--- src/rtl/reg_dump_controller.sv ---
// reg_dump_controller: walks core debug registers START_REG..END_REG and
// streams each one out as a valid/ready beat (index + value).
// Optional feature macro REG_DUMP_CHECKSUM_EN: appends one XOR checksum
// beat after the last register and moves out_last onto that beat.
module reg_dump_controller #(
    parameter int START_REG = 0,
    parameter int END_REG   = 31
) (
    input  logic        clk,
    input  logic        reset,
    input  logic        start,
    input  logic        abort,
    output logic [4:0]  dbg_reg_addr,
    input  logic [31:0] dbg_reg_data,
    output logic        out_valid,
    input  logic        out_ready,
    output logic [4:0]  out_addr,
    output logic [31:0] out_data,
    output logic        out_last,
    output logic        busy,
    output logic        done
);

    localparam logic [4:0] START_IDX = 5'(START_REG);
    localparam logic [4:0] END_IDX   = 5'(END_REG);

    // Reject ranges the 5-bit index cannot walk forward through.
    generate
        if (START_REG < 0 || END_REG > 31 || START_REG > END_REG) begin : g_bad_range
            $error("reg_dump_controller: need 0 <= START_REG <= END_REG <= 31");
        end
    endgenerate

`ifdef REG_DUMP_CHECKSUM_EN
    typedef enum logic [2:0] {IDLE, READ, HOLD, CHK, DONE} state_t;
`else
    typedef enum logic [1:0] {IDLE, READ, HOLD, DONE} state_t;
`endif

    state_t     state, nxt;
    logic [4:0] idx;
    logic       hs;
    logic       at_end;
    logic       go;

    assign hs     = out_valid & out_ready;
    assign at_end = (idx == END_IDX);
    assign go     = (state == IDLE) & start & ~abort;

    // Read address comes straight from the index flop, so it never glitches.
    assign dbg_reg_addr = idx;

    // State register.
    always_ff @(posedge clk or posedge reset) begin
        if (reset) state <= IDLE;
        else       state <= nxt;
    end

    // Next-state and state-decoded outputs; abort overrides everything.
    always_comb begin
        nxt       = state;
        out_valid = 1'b0;
        out_last  = 1'b0;
        busy      = (state != IDLE);
        done      = 1'b0;
        case (state)
            IDLE: if (start) nxt = READ;
            READ: nxt = HOLD;
            HOLD: begin
                out_valid = 1'b1;
`ifdef REG_DUMP_CHECKSUM_EN
                if (hs) nxt = at_end ? CHK : READ;
`else
                out_last = at_end;
                if (hs) nxt = at_end ? DONE : READ;
`endif
            end
`ifdef REG_DUMP_CHECKSUM_EN
            CHK: begin
                out_valid = 1'b1;
                out_last  = 1'b1;
                if (hs) nxt = DONE;
            end
`endif
            DONE: begin
                done = 1'b1;
                nxt  = IDLE;
            end
            default: nxt = IDLE;
        endcase
        if (abort) nxt = IDLE;
    end

    // Index counter: loaded on start, bumped only after a beat is accepted
    // and only below END_REG, so it never wraps.
    always_ff @(posedge clk or posedge reset) begin
        if (reset)
            idx <= START_IDX;
        else if (go)
            idx <= START_IDX;
        else if (state == HOLD && hs && !at_end && !abort)
            idx <= idx + 5'd1;
    end

`ifdef REG_DUMP_CHECKSUM_EN
    logic [31:0] csum;

    // Running XOR of every register value captured during this dump.
    always_ff @(posedge clk or posedge reset) begin
        if (reset)
            csum <= '0;
        else if (go)
            csum <= '0;
        else if (state == READ && !abort)
            csum <= csum ^ dbg_reg_data;
    end
`endif

    // Beat payload: captured in READ, held through HOLD; in the checksum
    // build the final register handshake swaps in the XOR for the CHK beat.
    always_ff @(posedge clk or posedge reset) begin
        if (reset) begin
            out_addr <= '0;
            out_data <= '0;
        end else if (state == READ && !abort) begin
            out_addr <= idx;
            out_data <= dbg_reg_data;
        end
`ifdef REG_DUMP_CHECKSUM_EN
        else if (state == HOLD && hs && at_end && !abort) begin
            out_data <= csum;
        end
`endif
    end

endmodule
--- config.mk ---
export PLATFORM = ihp-sg13g2
export DESIGN_NAME = reg_dump_controller
export DESIGN_NICKNAME = d
export VERILOG_FILES = /design/src/rtl/reg_dump_controller.sv
export SDC_FILE = /design/constraint.sdc
export NUM_CORES = 1
export LEC_CHECK = 0
export BUFFER_PORTS_ARGS = -buffer_cell sg13g2_buf_2
export CORE_MARGIN = 24
export CORE_UTILIZATION = 30
export DETAILED_ROUTE_END_ITERATION = 12
export PLACE_DENSITY = 0.52
export SYNTH_ARGS = -nofsm -noshare
export SYNTH_HDL_FRONTEND = slang
export SYNTH_SLANG_ARGS = --single-unit
export TNS_END_PERCENT = 50
--- constraint.sdc ---
create_clock -name clk -period 2.2 [get_ports clk]
set_input_delay 0.22 -clock clk [delete_from_list [all_inputs] [get_ports clk]]
set_output_delay 0.22 -clock clk [all_outputs]
set_load 0.005 [all_outputs]
==> impl_results.md, run 1 <==
- Tap Cells: 0
- Post-synth cell types: 19
- Outcome: completed
- Die Footprint: roughly 23,000 sq um
- Maxcap violations: 0
- Highest-count cells in the layout ignoring fill and taps: buf_2, dfrbpq_1, mux2_1
- Final wirelength: 6.98 mm
- Leading area contributor after synthesis: dfrbpq_1
- CTS Buf Count: 9
- Hold Startpoint: abort
- CP required: 2.31 ns
- Total power draw: 2000 uW
- Slew margin rel.: about 86%
- Startpoint types: flop
- Setup bufs post-CTS: 0
- Final Instance Area: between 4000 and 5000 sq um
- Arrival @ worst endpoint: ~1.5 ns
- Leak Pwr: about 0.40 uW
- GRT Overall Usage: between 4 and 5%
- Die H: 152 um
- Layout cell share with drive strength beyond 1: 42.3%
- Final min period: between 1 and 1.5 ns
- Mapped Avg Cell Area: 27.0 sq um
- Switching part of the total: 17.0%
- Row count: 26
- WL/cell: 31.5 um
- Buf/Inv on CP: 2
- Slowest-stage cell, CP: buf_1
- CTS H-Tree Depth: 3
- CP max stage delay: 0.25 ns
- Crit. Startpoint: state[1]$_DFFE_PP0P_
- Worst Clk Skew: 0.00297 ns
- Delay-heaviest family, CP: buffers and inverters
- Clock share of power: about 17%
- First-pass GRT wire length: 10.3 mm
- Slew Viols, Final: 0
- CTS resizes: 0
- Final Hold Violating Endpoints: 0
- Setup TNS: 0 ns
- Core ar.: a little over 10,000 sq um
- Unrepaired setup endpoints after global routing: false
- Commonest non-fill, non-tap cell in the layout: buf_2
- Cells after Synth: between 100 and 150
- GP Congestion: just under 0.6
- CTS clock-pin slew for the worst setup and hold paths: 0.04 ns
- Max-fanout violation count: 0
- P&R area growth vs syn: 27.5%
- Clk sinks: 44
- Peak supply drop: 2220 uV
- CP cell instances: nand2b_1 -> nor2_1 -> buf_1 -> buf_1 -> mux2_1
- Least-Margin Pin Slew: 0.354 ns
- Crit end category: flop
- Vias in the first global route: ~1,400
- Tcrit/Tclk final: between 60% and 70%
- DP HPWL: 5.66 mm
- Hold Buf Count CTS: 0
- Sequential power share: 68.1%
- Seq cells post-synth: 44
- # setup viols final: 0
- Initial DRC Count: 23
- Ant. Diodes: 0
- Die W: 152 um
- Vias: 1,225
- Reg2reg start: state[1]$_DFFE_PP0P_
- Initial Utilization: 31.8%
- Fmax: 0.728 GHz
- Part of the power in combinational logic: 15.3%
- Post-Syn Area: 3240 sq um
- Root buffer cell: buf_4
- I/O pins: 83
- Synth top area cells: dfrbpq_1, mux2_1, buf_8, nor2_1, nor3_1
- Skew-Pair Late Insertion Delay: 0.22 ns
- Worst Hold Class: in -> reg
- Gr ovfl total: 0
- DRC viols: 0
- Dpl cell area: ~4000 sq um
- Placed insts: 209
- Detailed Routing Iterations Pass 1: 4
- Post-synth top area share: 66.5%
- Post-DRT Antenna Nets: 0
- Largest net degree at the start of global routing: 9
- Most used cell, CP: buf_1
- Fin util: 40.5%
- Post-synthesis sequential area ratio: 66.5%
- Vias per cell: 5.52
- Clk buf depth: 2
- Initial antenna violation count: 0
- Crit Path Category: reg -> reg
- Synth Warn #: 1
- Cell-internal power: 1660 uW
- Syn nets: 157
- Layout Nets: 257
- I/O Buffers: just over 80
- NetSw: 339 uW
- CTS tree: built
- Cell Count, Final, Fillers Out: 222
- Crit Path Max Fanout: 8
- Pwr Density: around 480 nW/um^2
[final timing paths]
path	end	slack, ns	cells after the start
max	out_data[29]$_DFFE_PP0P_	0.83	5
min	state[1]$_DFFE_PP0P_	0.14	2
max reg2reg	out_data[29]$_DFFE_PP0P_	0.83	5
min reg2reg	state[0]$_DFFE_PP0P_	0.32	1
max in group asynchronous	dbg_reg_addr[1]$_DFFE_PP0P_	1.34	4
min in group asynchronous	out_data[2]$_DFFE_PP0P_	0.32	2
[power groups by stage]
stage / Sequential (uW) / Clock (uW) / Combinational (uW)
after floorplan: 1370 / 0 / 123
final: 1360 / 330 / 306
after global placement: 1370 / 0 / 317
after detailed placement: 1370 / 0 / 315
after global routing: 1370 / 375 / 337
after CTS: 1360 / 346 / 317
[synth_stat cells (all sizes together)]
cell type  count
buf            4
and4           2
dfrbpq        44
nor2           7
a21o           1
nand2b         2
nor2b          1
nor3           5
and3           2
nand4          1
inv            5
mux2          38
or2            1
and2           3
a21oi          4
[registers in the layout (all words and copies together) (netlist names)]
register	flops
state	2
out_addr	5
out_data	32
dbg_reg_addr	5
[layout make-up]
type / count / area, sq um
clock buffers: 9 / 131
clock inverters: 4 / 21.8
fillers: 626 / 6060
inverters: 5 / 29.0
multi-input cells: 67 / 971
flip-flops and latches: 44 / 2160
repair buffers: 93 / 824
[kinds of logic (layout without fill, tap and decap cells)]
family,count (synthesis),after routing,synth area share (%)
DFF,44,44,66.5
AOI/OAI and AO/OA,5,5,1.51
and+or+nand+nor,24,24,7.11
buffers and inverters,9,111,3.53
muxes,38,38,21.3
[metal layers]
metal   vias to the layer above  wire length [um]  track usage, %
Metal1                      657                 -               -
Metal2                      568              3170            8.14
Metal3                        0              3810            8.32
Metal4                        0                 0               0
Metal5                        -                 0               0
[through the flow]
| stage | setup slack, ns | hold slack, ns |
|---|---|---|
| after global routing | 0.648 | 0.119 |
| after detailed placement | 0.783 | 0.301 |
| after floorplan | 1.00 | 0.267 |
| final | 0.827 | 0.141 |
| after global placement | 0.874 | 0.289 |
| after CTS | 0.775 | 0.124 |
Power figures use the tool's default switching activity.
==> inputs of run 2 (changes only) <==
==> constraint.sdc (replaced) <==
create_clock -name clk -period 1.35 [get_ports clk]
set_input_delay 0.135 -clock clk [delete_from_list [all_inputs] [get_ports clk]]
set_output_delay 0.135 -clock clk [all_outputs]
set_load 0.005 [all_outputs]
==> impl_results.md, run 2 (synthesized netlist as in run 1, its figures left out) <==
- Max FFs per register: 32 (unchanged)
- Outcome: completed
- Highest-count cells in the layout ignoring fill and taps: buf_2, dfrbpq_1, mux2_1
- WL/cell: 31.8 um (+0.97%)
- Fmax: 0.848 GHz
- Root buffer cell: buf_4
- CTS Buf Count: 9 (unchanged)
- Clk buf depth: 2 (unchanged)
- Leak Pwr: 0.399 uW (-0.88%)
- Crit Path Category: reg -> out
- Layout cell share with drive strength beyond 1: 42.9% (+0.51 points)
- Register area: 2160 sq um (unchanged)
- DP HPWL: 5.85 mm (+3.3%)
- CP required: 1.22 ns (-1.09 ns)
- Final min period: about 1.2 ns
- Dpl ws: 0.213 ns (-0.571 ns)
- Core ar.: 10,200 sq um (unchanged)
- Startpoint types: flop
- CTS tree: built
- Max-fanout violation count: 0 (unchanged)
- Tap Cells: 0 (unchanged)
- Unrepaired setup endpoints after global routing: false
- Multi-input gate area: 971 sq um (unchanged)
- Maxcap violations: 0 (unchanged)
- Dpl cell area: 4000 sq um (+0.46%)
- Gr ovfl total: 0 (unchanged)
- Final Instance Area: 4150 sq um (+0.44%)
- First-pass GRT wire length: 10.3 mm (+0.14%)
- Tcrit/Tclk final: 87.3%
- Layout Nets: 259 (+0.78%)
- Vias per cell: 5.40 (-2.1%)
- Die Footprint: 23,100 sq um (unchanged)
- Pwr Density: 785 nW/um^2 (+62%)
- Initial DRC Count: 17 (-26%)
- CTS resizes: 0 (unchanged)
- DRC viols: 0 (unchanged)
- Arrival @ worst endpoint: 1.04 ns (-0.44 ns)
- NetSw: 557 uW (+64%)
- Fill cells: 636 (+1.6%)
- Clock share of power: 16.7% (+0.2 points)
- Least-Margin Pin Slew: 0.306 ns (-0.0472 ns)
- Final wirelength: 7.12 mm (+1.9%)
- CP max stage delay: 0.24 ns (about the same)
- Top reg by flops: out_data
- CP cell instances: and2_1 -> nand4_1 -> nor2_1 -> buf_2
- Slowest-stage cell, CP: dfrbpq_1
- Final setup margin: 0.171 ns (-0.656 ns)
- GP Congestion: 0.585 (+0.31%)
- Delay-heaviest family, CP: simple AND/OR/NAND/NOR gates
- CTS clock-pin slew for the worst setup and hold paths: 0.05 ns (about the same)
- P&R area growth vs syn: 28.1%
- Crit Path Max Fanout: 7 (-1)
- Cell-internal power: 2700 uW (+63%)
- Largest net degree at the start of global routing: 9 (unchanged)
- Ant. Diodes: 0 (unchanged)
- Crit end category: primary output
- Sequential power share: 67.9% (-0.2 points)
- Initial antenna violation count: 0 (unchanged)
- Setup TNS: 0 ns (unchanged)
- Setup bufs post-CTS: 0 (unchanged)
- Die W: 152 um (unchanged)
- Final Hold Violating Endpoints: 0 (unchanged)
- Vias in the first global route: 1,394 (-3.0%)
- Worst Clk Skew: 0.00303 ns (+0.0000553 ns)
- Die H: 152 um (unchanged)
- Hold Buf Count CTS: 0 (unchanged)
- Worst Hold Class: in -> reg
- Vias: 1,210 (-1.2%)
- Clk sinks: 44 (unchanged)
- Post-DRT Antenna Nets: 0 (unchanged)
- GRT Overall Usage: 4.21% (+0.072 points)
- Initial Utilization: 31.8% (unchanged)
- Skew-Pair Late Insertion Delay: 0.23 ns (about the same)
- Buf/Inv on CP: 1 (-1)
- Slew Viols, Final: 0 (unchanged)
- Part of the power in combinational logic: 15.4% (about the same)
- Hold WS: 0.0530 ns (-0.0877 ns)
- Detailed Routing Iterations Pass 1: 3 (-1)
- Slew margin rel.: 87.8% (+1.9 points)
- Switching part of the total: 17.1% (+0.098 points)
- Commonest non-fill, non-tap cell in the layout: buf_2
- I/O pins: 83 (unchanged)
- Row count: 26 (unchanged)
- I/O Buffers: 82 (unchanged)
- # setup viols final: 0 (unchanged)
- CTS H-Tree Depth: 3 (unchanged)
- Peak supply drop: 6540 uV (+190%)
-- run 2: power by group through the flow --
stage,clock [uW],sequential (uW),combinational (uW)
floorplan,0,2230,201
global placement,0,2240,518
detailed placement,0,2240,519
CTS,563,2220,524
global route,622,2240,554
finish,544,2210,502
-- run 2: cell type report --
| type | instances | area share, % |
|---|---|---|
| clock inverters | 4 | 0.525 |
| flip-flops and latches | 44 | 51.9 |
| inverters | 5 | 0.700 |
| multi-input cells | 67 | 23.4 |
| repair buffers | 95 | 20.3 |
| clock buffers | 9 | 3.15 |
-- run 2: final timing paths --
kind / slack (ns) / from / endpoint / cells past startpoint
hold / removal: 0.05 / abort / state[1]$_DFFE_PP0P_ / 2
setup / recovery: 0.17 / dbg_reg_addr[2]$_DFFE_PP0P_ / out_last / 4
hold reg to reg: 0.31 / state[0]$_DFFE_PP0P_ / state[0]$_DFFE_PP0P_ / 1
setup reg to reg: 0.22 / state[1]$_DFFE_PP0P_ / out_data[7]$_DFFE_PP0P_ / 5
max in group asynchronous: 0.80 / reset / out_data[18]$_DFFE_PP0P_ / 3
min in group asynchronous: 0.24 / reset / out_data[20]$_DFFE_PP0P_ / 2
-- run 2: routing by layer --
| metal | track usage [%] | routed length, um | up-vias |
|---|---|---|---|
| Metal1 | - | - | 664 |
| Metal2 | 8.78 | 3260 | 546 |
| Metal3 | 8.08 | 3860 | 0 |
| Metal4 | 0 | 0 | 0 |
| Metal5 | 0 | 0 | - |
-- run 2: per-stage QoR --
stage / std cells / total power (uW) / util, %
2_1_floorplan: 120 / 2430 / -
3_5_place_dp: 211 / 2760 / 39.2
4_1_cts: 224 / 3300 / 40.7
6_report: 224 / 3260 / 40.7
5_1_grt: 224 / 3410 / 40.7
3_3_place_gp: 211 / 2760 / 39.2
